===== config.mk =====
export PLATFORM = asap7
export DESIGN_NAME = multicycle_control_flat
export DESIGN_NICKNAME = d
export VERILOG_FILES = /design/src/rtl/multicycle_control_if.sv /design/src/rtl/multicycle_control.sv /design/src/flat_wrapper.sv
export SDC_FILE = /design/constraint.sdc
export NUM_CORES = 1
export LEC_CHECK = 0
export BUFFER_PORTS_ARGS = -buffer_cell BUFx3_ASAP7_75t_R
export CORE_MARGIN = 1
export CORE_UTILIZATION = 30
export CORNER = TC
export DETAILED_ROUTE_END_ITERATION = 8
export PLACE_DENSITY_LB_ADDON = 0.1
export SLEW_MARGIN = 20
export SYNTH_ARGS = -nofsm -noshare
export SYNTH_HDL_FRONTEND = slang
export SYNTH_SLANG_ARGS = --single-unit

===== constraint.sdc =====
# times in ps, capacitances in fF
create_clock -name clk -period 264 [get_ports clk]
set_clock_uncertainty 15 [all_clocks]
set_input_delay 26.4 -clock clk [delete_from_list [all_inputs] [get_ports clk]]
set_output_delay 26.4 -clock clk [all_outputs]
set_load 3 [all_outputs]

===== src/rtl/multicycle_control_if.sv =====
`default_nettype none
// ============================================================================
// Module      : multicycle_control_if
// Description : Bundle between the multicycle controller and its datapath.
//               It carries the instruction fields and the ALU zero flag into
//               the controller, and the datapath enables, the mux selects,
//               the ALU operation, the illegal flag and the debug state out
//               of the controller.
//               master : controller side
//               slave  : datapath side
// Revision    : 1.0 - initial release
// ============================================================================
interface multicycle_control_if;
    logic [6:0] opcode;       // inst[6:0]
    logic [2:0] funct3;       // inst[14:12]
    logic       funct7_5;     // inst[30]
    logic       zero;         // ALU zero flag, same cycle
    logic       PCWrite;      // PC load enable, branch term folded in
    logic       IorD;
    logic       MemRead;
    logic       MemWrite;
    logic       IRWrite;
    logic       MemtoReg;
    logic       RegWrite;
    logic       ALUSrcA;
    logic       PCSource;
    logic [1:0] ALUSrcB;      // 00 B, 01 constant 4, 10 immediate
    logic [3:0] alu_control;  // 0000 AND, 0001 OR, 0010 ADD, 0110 SUB
    logic       illegal;      // sticky unsupported-instruction flag
    logic [3:0] state;        // debug view of the current state

    modport master (
        input  opcode, funct3, funct7_5, zero,
        output PCWrite, IorD, MemRead, MemWrite, IRWrite, MemtoReg, RegWrite,
               ALUSrcA, PCSource, ALUSrcB, alu_control, illegal, state
    );

    modport slave (
        output opcode, funct3, funct7_5, zero,
        input  PCWrite, IorD, MemRead, MemWrite, IRWrite, MemtoReg, RegWrite,
               ALUSrcA, PCSource, ALUSrcB, alu_control, illegal, state
    );
endinterface
`default_nettype wire


===== src/rtl/multicycle_control.sv =====
`default_nettype none
// ============================================================================
// Module      : multicycle_control
// Description : Moore-style control FSM for a multicycle RV32 subset
//               (lw, sw, R-type add/sub/and/or, I-type addi/andi/ori, beq).
//               Ports : clk   - rising-edge clock
//                       reset - synchronous, active-high
//                       bus   - multicycle_control_if.master (instruction
//                               fields and zero in; datapath controls out)
//               Option: CTRL_ILLEGAL_TRAP_EN - when defined, an unsupported
//                       instruction parks the FSM in HALT with illegal=1
//                       until reset. When undefined, it retires as a NOP
//                       and illegal is tied to 0.
// Revision    : 1.0 - initial release
// ============================================================================
module multicycle_control (
    input  logic                  clk,
    input  logic                  reset,
    multicycle_control_if.master  bus
);

    typedef enum logic [3:0] {
        FETCH     = 4'd0,
        DECODE    = 4'd1,
        MEM_ADDR  = 4'd2,
        MEM_READ  = 4'd3,
        MEM_WB    = 4'd4,
        MEM_WRITE = 4'd5,
        EXEC_R    = 4'd6,
        EXEC_I    = 4'd7,
        ALU_WB    = 4'd8,
        BRANCH    = 4'd9,
        HALT      = 4'd10
    } state_t;

    localparam logic [6:0] C_OP_LOAD   = 7'b0000011;
    localparam logic [6:0] C_OP_STORE  = 7'b0100011;
    localparam logic [6:0] C_OP_RTYPE  = 7'b0110011;
    localparam logic [6:0] C_OP_ITYPE  = 7'b0010011;
    localparam logic [6:0] C_OP_BRANCH = 7'b1100011;

    localparam logic [3:0] C_ALU_AND = 4'b0000;
    localparam logic [3:0] C_ALU_OR  = 4'b0001;
    localparam logic [3:0] C_ALU_ADD = 4'b0010;
    localparam logic [3:0] C_ALU_SUB = 4'b0110;

    // Where an unsupported instruction goes in the state it is detected.
`ifdef CTRL_ILLEGAL_TRAP_EN
    localparam state_t C_ILLEGAL_NEXT = HALT;
`else
    localparam state_t C_ILLEGAL_NEXT = FETCH;
`endif

    state_t     r_state;
    state_t     w_next_state;

    logic       w_pc_write;
    logic       w_iord;
    logic       w_mem_read;
    logic       w_mem_write;
    logic       w_ir_write;
    logic       w_mem_to_reg;
    logic       w_reg_write;
    logic       w_alu_src_a;
    logic       w_pc_source;
    logic [1:0] w_alu_src_b;
    logic [3:0] w_alu_control;

    logic [3:0] w_alu_r;
    logic       w_r_ok;
    logic [3:0] w_alu_i;
    logic       w_i_ok;

    // funct3/funct7 decode for the two ALU-execute states
    always_comb begin
        w_alu_r = C_ALU_ADD;
        w_r_ok  = 1'b1;
        case (bus.funct3)
            3'b000:  w_alu_r = bus.funct7_5 ? C_ALU_SUB : C_ALU_ADD;
            3'b111:  w_alu_r = C_ALU_AND;
            3'b110:  w_alu_r = C_ALU_OR;
            default: w_r_ok  = 1'b0;
        endcase

        w_alu_i = C_ALU_ADD;
        w_i_ok  = 1'b1;
        case (bus.funct3)
            3'b000:  w_alu_i = C_ALU_ADD;
            3'b111:  w_alu_i = C_ALU_AND;
            3'b110:  w_alu_i = C_ALU_OR;
            default: w_i_ok  = 1'b0;
        endcase
    end

    always_ff @(posedge clk) begin
        if (reset) begin
            r_state <= FETCH;
        end else begin
            r_state <= w_next_state;
        end
    end

    always_comb begin
        w_next_state  = FETCH;
        w_pc_write    = 1'b0;
        w_iord        = 1'b0;
        w_mem_read    = 1'b0;
        w_mem_write   = 1'b0;
        w_ir_write    = 1'b0;
        w_mem_to_reg  = 1'b0;
        w_reg_write   = 1'b0;
        w_alu_src_a   = 1'b0;
        w_pc_source   = 1'b0;
        w_alu_src_b   = 2'b00;
        w_alu_control = C_ALU_ADD;

        case (r_state)
            FETCH: begin
                // ALUOut <= PC + 4 while the instruction is loaded
                w_mem_read   = 1'b1;
                w_ir_write   = 1'b1;
                w_alu_src_b  = 2'b01;
                w_next_state = DECODE;
            end
            DECODE: begin
                // PC takes PC+4 from ALUOut; ALU forms the branch target
                w_pc_write  = 1'b1;
                w_pc_source = 1'b1;
                w_alu_src_b = 2'b10;
                case (bus.opcode)
                    C_OP_LOAD,
                    C_OP_STORE:  w_next_state = MEM_ADDR;
                    C_OP_RTYPE:  w_next_state = EXEC_R;
                    C_OP_ITYPE:  w_next_state = EXEC_I;
                    C_OP_BRANCH: w_next_state = BRANCH;
                    default:     w_next_state = C_ILLEGAL_NEXT;
                endcase
            end
            MEM_ADDR: begin
                w_alu_src_a  = 1'b1;
                w_alu_src_b  = 2'b10;
                w_next_state = (bus.opcode == C_OP_LOAD) ? MEM_READ : MEM_WRITE;
            end
            MEM_READ: begin
                w_iord       = 1'b1;
                w_mem_read   = 1'b1;
                w_next_state = MEM_WB;
            end
            MEM_WB: begin
                w_mem_to_reg = 1'b1;
                w_reg_write  = 1'b1;
            end
            MEM_WRITE: begin
                w_iord      = 1'b1;
                w_mem_write = 1'b1;
            end
            EXEC_R: begin
                w_alu_src_a   = 1'b1;
                w_alu_control = w_alu_r;
                w_next_state  = w_r_ok ? ALU_WB : C_ILLEGAL_NEXT;
            end
            EXEC_I: begin
                w_alu_src_a   = 1'b1;
                w_alu_src_b   = 2'b10;
                w_alu_control = w_alu_i;
                w_next_state  = w_i_ok ? ALU_WB : C_ILLEGAL_NEXT;
            end
            ALU_WB: begin
                w_reg_write = 1'b1;
            end
            BRANCH: begin
                // beq only: the PC loads the target computed in DECODE
                w_alu_src_a   = 1'b1;
                w_alu_control = C_ALU_SUB;
                w_pc_source   = 1'b1;
                w_pc_write    = bus.zero;
            end
            HALT: begin
`ifdef CTRL_ILLEGAL_TRAP_EN
                w_next_state = HALT;
`else
                w_next_state = FETCH;
`endif
            end
            default: w_next_state = FETCH;
        endcase
    end

    // Reset is synchronous, so the state register may still hold a
    // mid-instruction state during the first reset cycle; the enables are
    // masked so no write escapes in that cycle.
    assign bus.PCWrite     = w_pc_write  & ~reset;
    assign bus.MemRead     = w_mem_read  & ~reset;
    assign bus.MemWrite    = w_mem_write & ~reset;
    assign bus.IRWrite     = w_ir_write  & ~reset;
    assign bus.RegWrite    = w_reg_write & ~reset;
    assign bus.IorD        = w_iord;
    assign bus.MemtoReg    = w_mem_to_reg;
    assign bus.ALUSrcA     = w_alu_src_a;
    assign bus.PCSource    = w_pc_source;
    assign bus.ALUSrcB     = w_alu_src_b;
    assign bus.alu_control = w_alu_control;
    assign bus.state       = r_state;

`ifdef CTRL_ILLEGAL_TRAP_EN
    assign bus.illegal = (r_state == HALT) & ~reset;
`else
    assign bus.illegal = 1'b0;
`endif

endmodule
`default_nettype wire


===== src/flat_wrapper.sv =====
// flat-port wrapper written by rule: the top's interface ports become plain ports
module multicycle_control_flat 
  (clk, reset, bus_opcode, bus_funct3, bus_funct7_5, bus_zero, bus_PCWrite, bus_IorD, bus_MemRead, bus_MemWrite, bus_IRWrite, bus_MemtoReg, bus_RegWrite, bus_ALUSrcA, bus_PCSource, bus_ALUSrcB, bus_alu_control, bus_illegal, bus_state);
  multicycle_control_if bus_i ();
  input  logic clk;
  input  logic reset;
  input wire logic [$bits(bus_i.opcode)-1:0] bus_opcode;
  input wire logic [$bits(bus_i.funct3)-1:0] bus_funct3;
  input wire logic [$bits(bus_i.funct7_5)-1:0] bus_funct7_5;
  input wire logic [$bits(bus_i.zero)-1:0] bus_zero;
  output wire logic [$bits(bus_i.PCWrite)-1:0] bus_PCWrite;
  output wire logic [$bits(bus_i.IorD)-1:0] bus_IorD;
  output wire logic [$bits(bus_i.MemRead)-1:0] bus_MemRead;
  output wire logic [$bits(bus_i.MemWrite)-1:0] bus_MemWrite;
  output wire logic [$bits(bus_i.IRWrite)-1:0] bus_IRWrite;
  output wire logic [$bits(bus_i.MemtoReg)-1:0] bus_MemtoReg;
  output wire logic [$bits(bus_i.RegWrite)-1:0] bus_RegWrite;
  output wire logic [$bits(bus_i.ALUSrcA)-1:0] bus_ALUSrcA;
  output wire logic [$bits(bus_i.PCSource)-1:0] bus_PCSource;
  output wire logic [$bits(bus_i.ALUSrcB)-1:0] bus_ALUSrcB;
  output wire logic [$bits(bus_i.alu_control)-1:0] bus_alu_control;
  output wire logic [$bits(bus_i.illegal)-1:0] bus_illegal;
  output wire logic [$bits(bus_i.state)-1:0] bus_state;
  assign bus_i.opcode = bus_opcode;
  assign bus_i.funct3 = bus_funct3;
  assign bus_i.funct7_5 = bus_funct7_5;
  assign bus_i.zero = bus_zero;
  assign bus_PCWrite = bus_i.PCWrite;
  assign bus_IorD = bus_i.IorD;
  assign bus_MemRead = bus_i.MemRead;
  assign bus_MemWrite = bus_i.MemWrite;
  assign bus_IRWrite = bus_i.IRWrite;
  assign bus_MemtoReg = bus_i.MemtoReg;
  assign bus_RegWrite = bus_i.RegWrite;
  assign bus_ALUSrcA = bus_i.ALUSrcA;
  assign bus_PCSource = bus_i.PCSource;
  assign bus_ALUSrcB = bus_i.ALUSrcB;
  assign bus_alu_control = bus_i.alu_control;
  assign bus_illegal = bus_i.illegal;
  assign bus_state = bus_i.state;
  multicycle_control u_core (.clk(clk), .reset(reset), .bus(bus_i));
endmodule

==> results of run 1 <==
## power groups by stage
| stage | clock [mW] | combinational, mW | sequential [mW] |
|---|---|---|---|
| after floorplan | 0 | 0.0126 | 0.0192 |
| after global placement | 0 | 0.0216 | 0.0192 |
| final | 0.0186 | 0.0216 | 0.0189 |
| after CTS | 0.0185 | 0.0217 | 0.0189 |
| after global routing | 0.0196 | 0.0225 | 0.0189 |
| after detailed placement | 0 | 0.0216 | 0.0192 |
## metrics by stage
step / utilization / setup WS, ps / TNS, ps / power [mW] / hold WS [ps]
4_1_cts: 0.504 / 1.16 / 0 / 0.0590 / 16.1
5_1_grt: 0.514 / -4.49 / -4.49 / 0.0610 / 15.6
3_5_place_dp: 0.473 / 29.8 / 0 / 0.0408 / 53.4
2_1_floorplan: - / 29.5 / 0 / 0.0318 / 34.8
3_3_place_gp: 0.473 / 30.8 / 0 / 0.0408 / 53.6
6_report: 0.514 / 2.83 / 0 / 0.0590 / 16.0
## how the worst max path moves through the flow
stage,from,end,cells past startpoint
finish,u_core.bus.state[3],bus_alu_control[2],6
global route,u_core.bus.state[3],bus_alu_control[2],6
CTS,u_core.bus.state[2],bus_alu_control[2],5
detailed placement,u_core.bus.state[3],bus_alu_control[2],6
global placement,u_core.bus.state[3],bus_alu_control[2],6
floorplan,u_core.bus.state[2],u_core.bus.state[0],5
## area by class of cell
cell class,count,share of cell area
clock buffer,3,0.0193
tap,34,0.0875
tie,2,0.00772
timing repair buffer,40,0.329
multi-input combinational,42,0.412
sequential,4,0.103
inverter,9,0.0412
## worst max-delay path, stage by stage (launching register included)
cell,delay (ps)
DFFHQNx1,56
BUFx6f,24
INVx4,8
OR4x1,41
INVx1,10
AO32x1,24
BUFx3,21
## cell usage after synthesis (2+ instances only)
cell      n
OR4x1     2
AND5x1    2
AND2x2    4
OA211x2   3
AND3x1    7
NAND2x1   3
DFFHQNx1  4
NOR2x1    3
INVx1     6
AO32x1    2
BUFx2     6
AND4x1    3
OA21x2    3
XOR2x2    2
INVx2     2
## cells by family after synthesis
family	share of synthesized area
other cells	0.00624
xor+xnor	0.0686
buf+inv	0.162
compound gates	0.187
simple gates	0.410
flops	0.166
## repair_timing
action,in CTS,in global routing
setup buffers,4,1
pin swaps,0,2
resized for setup,1,3
endpoints found under the setup margin,1,2
## placed cells by master, fill, tap and decap left out, types with 2 or more instances in the layout
cell	Yosys	layout
AND2x2	4	4
AND3x1	7	7
AND4x1	3	3
AND5x1	2	2
AO32x1	2	2
BUFx2	6	3
BUFx3	1	36
BUFx6f	1	4
DFFHQNx1	4	4
INVx1	6	6
INVx2	2	2
NAND2x1	3	3
NOR2x1	3	3
OA211x2	3	3
OA21x2	3	3
OR4x1	2	2
TIELOx1	1	2
XOR2x2	2	2
## routing by layer
layer,GRT usage,wire [um]
M7,0,0
M6,0,0
M5,0.0429,23
M4,0.0276,23
M3,0.0859,68
M2,0.0742,50
==> metrics.txt, run 1 <==
Synth cell types=27; clock-pin slew on the worst setup and hold paths=10 ps; Internal=41.3 uW; #FFs+latches synth=4; CP Capture Type=primary output; unrepaired setup endpoints after global routing=yes; Avg WL per Cell=1.23 um; top-area cell type share of the netlist area=0.166; setup violators final=0; insertion delay to the later sink of the worst-skew pair=34 ps; initial core utilization=0.318; total core area=22.1 um2; ANT cells=0; die width=6.83 um; Num CTS Buffers=3; H-tree levels=1; Die Height=6.83 um; layout net count=116; Critical Path RT=223 ps; Max clock buf depth=2; max frequency=between 3000 and 4000 MHz; Worst Hold End=u_core.bus.state[2]; yosys warns=1; Sink Count=4; DR iter-0 viols=15; hpwl dp=~140 um; WS Path Type=reg -> out; via count=728; R2R cell count=5; Avg Cell Area, Syn=0.110 um2; placed cell areas=10.4 um2; Tightest Pin Transition=37.1 ps; fin area=about 11 um2; Fillers=between 100 and 150; Post-Syn Instances=64; Yosys top cell by area=DFFHQNx1; CTS Root Cell=BUFx2; Sw Share=0.299; Max IR drop VDD=approximately 0.0017 V; sequential share of power=0.320; I/O Pins=34; Total GRT Usage=0.0462; Layout area overhead=61.5%; non-filler cells, final=134; dominant synthesized flop cell=DFFHQNx1; Switch Pwr=approximately 18 uW; Hold Vio Cnt, Final=0; largest cells by area after synthesis=DFFHQNx1 (17%), AND3x1 (8.7%), BUFx2 (6.2%), AND2x2 (5.0%), OA211x2 (5.0%); CP startpoint kind=flip-flop; power per cell area=5210 nW/um2; sequential fraction of the synthesis area=0.166; Post-DRT Antenna Nets=0; largest net degree at the start of global routing=13; power share of the clock group=0.315; critical path peak fanout=5; DRC=0; Die ar.=46.7 um2; CTS tree=built; Max-Slew Margin vs Limit=0.884; number of global-route vias before repair=between 700 and 800; sequential cell area=1.17 um2; R2R Path End=u_core.bus.state[0]; IO buf count=31; max reg flops=4; final WL=~170 um; critical path data arrival time=around 220 ps; Async SR Flop Fraction=0; gr ovfl total=0; hold path depth=3; R2R Setup Slk=about 24 ps; cell row count=17; CTS Hold Buffers Added=0; MaxCap Viol Count=0; min Tclk post-route=261 ps; final period utilization=0.989; Min-Delay Startpoint=bus_opcode[4]; RD Place Congestion=around 0.47; status=finished clean; Netlist Area Pre-Place=7.01 um2; RR Startpoint=u_core.bus.state[3]; fin. max-slew vios=0; static leakage=13.2 nW; drt via density=5.43; Gate power share=0.365; multi-input logic area=approximately 4.7 um2; HP Class=in -> reg; first-pass GRT wire length=~260 um; placed cells=126; layout cell share with drive strength beyond 1=0.630; drt pass-1 iters=2
No activity file was read; power rests on OpenSTA's default activity.
==> run 2, diff against run 1 <==
- ABC_AREA: default -> 1
- CORE_MARGIN: 1 -> default
==> metrics.txt, run 2 <==
hpwl dp=148 um; RD Place Congestion=roughly 0.47; critical path peak fanout=6; Avg Cell Area, Syn=~0.11 um2; multi-input logic area=5.64 um2; ANT cells=0; Tightest Pin Transition=50.5 ps; Max IR drop VDD=0.00178 V; HP Class=in -> reg; number of global-route vias before repair=a little over 700; MaxCap Viol Count=0; IO buf count=31; hold path depth=3; first-pass GRT wire length=274 um; most common cell in the netlist=AND2x2; top-area cell type share of the netlist area=0.155; R2R cell count=5; layout net count=127; min Tclk post-route=263 ps; largest net degree at the start of global routing=7; Final Util=0.508; H-tree levels=1; Max clock buf depth=2; Layout area overhead=63.3%; initial core utilization=0.311; sequential fraction of the synthesis area=0.155; Avg WL per Cell=1.11 um; WS Path Type=reg -> out; Die ar.=49.0 um2; setup violators final=0; drt pass-1 iters=1; Hold Vio Cnt, Final=0; CTS tree=built; Num CTS Buffers=3; Fillers=147; insertion delay to the later sink of the worst-skew pair=roughly 34 ps; critical path data arrival time=about 220 ps; layout cell share with drive strength beyond 1=0.640; Total GRT Usage=0.0436; static leakage=13.9 nW; Post-DRT Antenna Nets=0; power per cell area=between 5000 and 6000 nW/um2; yosys warns=1; total core area=between 20 and 25 um2; Setup TNS=0 ps; unrepaired setup endpoints after global routing=yes; Synth cell types=24; die width=7.00 um; #FFs+latches synth=4; Hold WS=around 5.8 ps; Critical Path RT=223 ps; R2R Setup Slk=around 54 ps; clock-pin slew on the worst setup and hold paths=9 ps; Max-Slew Margin vs Limit=0.842; CP startpoint kind=flip-flop; dominant synthesized flop cell=DFFHQNx1; DRC=0; most frequent cells in the layout=BUFx3 (36), AND2x2 (10); CP Capture Type=primary output; R2R Path End=u_core.bus.state[0]; Min-Delay Startpoint=bus_opcode[4]; max frequency=3800 MHz; via count=711; status=finished clean; drt via density=around 4.8; Netlist Area Pre-Place=7.51 um2; Async SR Flop Fraction=0; sequential cell area=1.21 um2; Overall Power=62.0 uW; Yosys top cell by area=DFFHQNx1; final WL=163 um; gr ovfl total=0; Post-Syn Instances=71; Worst Hold End=u_core.bus.state[2]; leading cell type in the layout, fill and taps excluded=BUFx3; RR Startpoint=u_core.bus.state[2]; Die Height=7.00 um; fin. max-slew vios=0; CTS Root Cell=BUFx2; I/O Pins=34; Sink Count=4; final period utilization=0.997; CTS Hold Buffers Added=0; cell row count=18; largest cells by area after synthesis=DFFHQNx1 (16%), AND2x2 (12%), AOI21x1 (7.8%), AND3x1 (7.0%), NAND2x1 (7.0%); max reg flops=4; DR iter-0 viols=0; most frequent cells after synthesis=AND2x2 (10), AND3x1 (6), INVx1 (6), NAND2x1 (6), NOR2x1 (6)
## run 2: worst max path at each step
stage	startpoint	endpoint	slack, ps	cells past startpoint
2_1_floorplan	u_core.bus.state[3]	bus_ALUSrcB[1]	50	4
3_3_place_gp	u_core.bus.state[0]	bus_ALUSrcA	34	4
5_1_grt	u_core.bus.state[2]	bus_ALUSrcB[1]	-6	4
3_5_place_dp	u_core.bus.state[2]	bus_MemRead	33	4
6_report	u_core.bus.state[2]	bus_ALUSrcB[1]	0.8	4
4_1_cts	u_core.bus.state[3]	bus_ALUSrcB[1]	0.7	5
## run 2: kinds of logic (layout without fill, tap and decap cells)
family,after synthesis,in the layout,synth area share
and+or+nand+nor,40,40,0.544
AOI/OAI and AO/OA,13,13,0.194
buffers and inverters,13,52,0.101
DFF,4,4,0.155
other,1,2,0.00583
## run 2: repair_timing
action,in CTS,in global routing
pin swaps,0,3
gates resized for setup,3,2
setup buffers,0,7
endpoints found under the setup margin,5,4
## run 2: where the power goes
group | internal [mW] | switching, mW | total (mW)
Clock | 0.0114 | 0.00695 | 0.0184
Sequential | 0.0187 | 0.000968 | 0.0197
Combinational | 0.0121 | 0.0118 | 0.0240
Total | 0.0422 | 0.0198 | 0.0620
## run 2: layer usage
layer | GRT usage | vias up | wire (um)
M6 | 0 | 0 | 0
M5 | 0.0327 | 0 | 14
M7 | 0 | - | 0
M4 | 0.0194 | 21 | 13
M2 | 0.0784 | 342 | 61
M1 | - | 305 | -
M3 | 0.0848 | 43 | 74
## run 2: cell type report
| cell class | count | area share |
|---|---|---|
| multi-input combinational | 53 | 0.460 |
| timing repair buffer | 38 | 0.281 |
| sequential | 4 | 0.0987 |
| tap | 36 | 0.0856 |
| inverter | 11 | 0.0499 |
| clock buffer | 3 | 0.0178 |
| tie | 2 | 0.00713 |
## run 2: per-stage QoR
step,worst slack (ps),cells,instance area [um2]
after floorplan,50.1,72,7.55
after global placement,33.8,137,11.2
after detailed placement,33.3,137,11.2
after CTS,0.701,140,11.4
after global routing,-5.52,147,12.3
final,0.819,147,12.3
## run 2: critical path, stage by stage (launching register included)
cell,delay [ps]
DFFHQNx2,74
AND2x4,35
AND3x4,27
OR3x1,29
BUFx3,21
==> run 3, diff against run 2 <==
- CELL_PAD_IN_SITES_DETAIL_PLACEMENT: default -> 1
- CELL_PAD_IN_SITES_GLOBAL_PLACEMENT: default -> 2
- CORE_UTILIZATION: 30 -> 25
- CTS_BUF_LIST: default -> BUFx2_ASAP7_75t_R
==> metrics.txt, run 3 (synthesis results as in run 2) <==
status=finished clean; Gate power share=0.393; first-pass GRT wire length=around 300 um; WS Path Type=reg -> out; hpwl dp=about 160 um; Sink Count=4; unrepaired setup endpoints after global routing=yes; final period utilization=0.989; CTS Root Cell=BUFx2; critical path's top delay family=simple AND/OR/NAND/NOR gates; most frequent cells in the layout=BUFx3 (35), AND2x2 (10); Sw Share=0.315; number of global-route vias before repair=731; CP startpoint kind=flip-flop; DRC=0; Final Util=0.412; Worst Hold End=u_core.bus.state[2]; RD Place Congestion=0.465; Post-DRT Antenna Nets=0; non-filler cells, final=149; Internal=42.6 uW; max reg flops=4; Buf/Inv on CP=1; HP Class=in -> reg; drt via density=4.57; Overall Power=62.2 uW; RR Startpoint=u_core.bus.state[2]; Hold Vio Cnt, Final=0; I/O Pins=34; delay of the slowest cell on the worst path=74 ps; power share of the clock group=0.291; layout cell share with drive strength beyond 1=0.633; layout net count=125; largest net degree at the start of global routing=7; via count=681; max frequency=~3800 MHz; Tightest Pin Transition=between 50 and 60 ps; CTS Hold Buffers Added=0; critical path peak fanout=6; Max-Slew Margin vs Limit=0.838; Num CTS Buffers=3; MaxCap Viol Count=0; Fillers=230; hold path depth=3; Max IR drop VDD=0.00233 V; Avg WL per Cell=1.16 um; min Tclk post-route=261 ps; Max clock buf depth=2; critical path cell sequence=AND2x4 > AND3x4 > OR3x1 > BUFx3; cell row count=20; Layout area overhead=61.7%; clock-pin slew on the worst setup and hold paths=9 ps; die width=around 7.5 um; fin. max-slew vios=0; CP Capture Type=primary output; R2R Path End=u_core.bus.state[3]; gr ovfl total=0; total core area=29.5 um2; power per cell area=5120 nW/um2; final WL=approximately 170 um; Die ar.=56.0 um2; placed cells=approximately 140; R2R cell count=5; Critical Path RT=~220 ps; IO buf count=31; Die Height=7.48 um; R2R Setup Slk=about 50 ps; critical path data arrival time=220 ps; Min-Delay Startpoint=bus_opcode[4]; H-tree levels=1; initial core utilization=0.255; sequential share of power=0.317; DR iter-0 viols=13; leading cell type in the layout, fill and taps excluded=BUFx3; setup violators final=0; drt pass-1 iters=2; CTS tree=built; Switch Pwr=19.6 uW; cell at the slowest stage of the critical path=DFFHQNx2; insertion delay to the later sink of the worst-skew pair=approximately 34 ps; static leakage=approximately 13 nW; ANT cells=0; Total GRT Usage=0.0405
-- run 3: changes by cell type in the layout (fill, tap and decap cells not counted), sizes merged --
| cell | change |
|---|---|
| BUF | -2 |
-- run 3: final cells by class --
| cell class | instances | area, um2 | area share |
|---|---|---|---|
| multi-input cells | 53 | 5.64 | 0.465 |
| repair buffers | 36 | 3.21 | 0.264 |
| flip-flops and latches | 4 | 1.21 | 0.0996 |
| well taps | 40 | 1.17 | 0.0960 |
| inverters | 11 | 0.612 | 0.0504 |
| clock buffers | 3 | 0.219 | 0.0180 |
| tie cells | 2 | 0.0875 | 0.00720 |
-- run 3: repair_timing --
item,4_1_cts,5_1_grt
setup endpoints to repair,4,4
gates resized for setup,3,2
pin swaps,1,4
setup buffers,0,5
endpoints found under the hold margin,0,0
-- run 3: through the flow --
stage                     hold WS [ps]  setup slack [ps]  setup TNS [ps]  instance area (um2)
after CTS                         7.94             0.767               0                 11.5
after global placement            43.1              34.4               0                 11.3
after detailed placement          44.1              33.1               0                 11.3
final                             7.74              2.91               0                 12.1
after global routing              9.15             -3.57           -8.68                 12.1
after floorplan                   22.6              50.1               0                 7.55
-- run 3: power groups by stage --
stage                     registers (mW)  clock network (mW)  logic (mW)
after floorplan                   0.0198                   0      0.0141
after detailed placement          0.0199                   0      0.0239
after global placement            0.0199                   0      0.0239
after CTS                         0.0197              0.0185      0.0239
after global routing              0.0197              0.0192      0.0256
final                             0.0197              0.0181      0.0244
-- run 3: worst register-to-register path: stages, from the launching register on --
cell and delay, ps:
DFFHQNx2 74, INVx4 16, AND3x4 34, BUFx3 20, OAI21x1 21, AOI21x1 20
-- run 3: layer usage --
layer	vias up	GRT usage	wire length [um]
M7	-	0	0
M6	0	0	0
M5	0	0.0141	13
M4	17	0.0225	14
M3	42	0.0765	76
M2	321	0.0853	69
M1	301	-	-
-- run 3: worst max path at each step --
stage | startpoint | to | slack, ps | cells after the start
floorplan | u_core.bus.state[3] | bus_ALUSrcB[1] | 50 | 4
global placement | u_core.bus.state[3] | bus_ALUSrcB[1] | 34 | 4
detailed placement | u_core.bus.state[2] | bus_MemRead | 33 | 4
CTS | u_core.bus.state[2] | bus_ALUSrcB[1] | 0.8 | 5
global route | u_core.bus.state[3] | bus_ALUSrcA | -4 | 4
finish | u_core.bus.state[3] | bus_ALUSrcA | 3 | 4
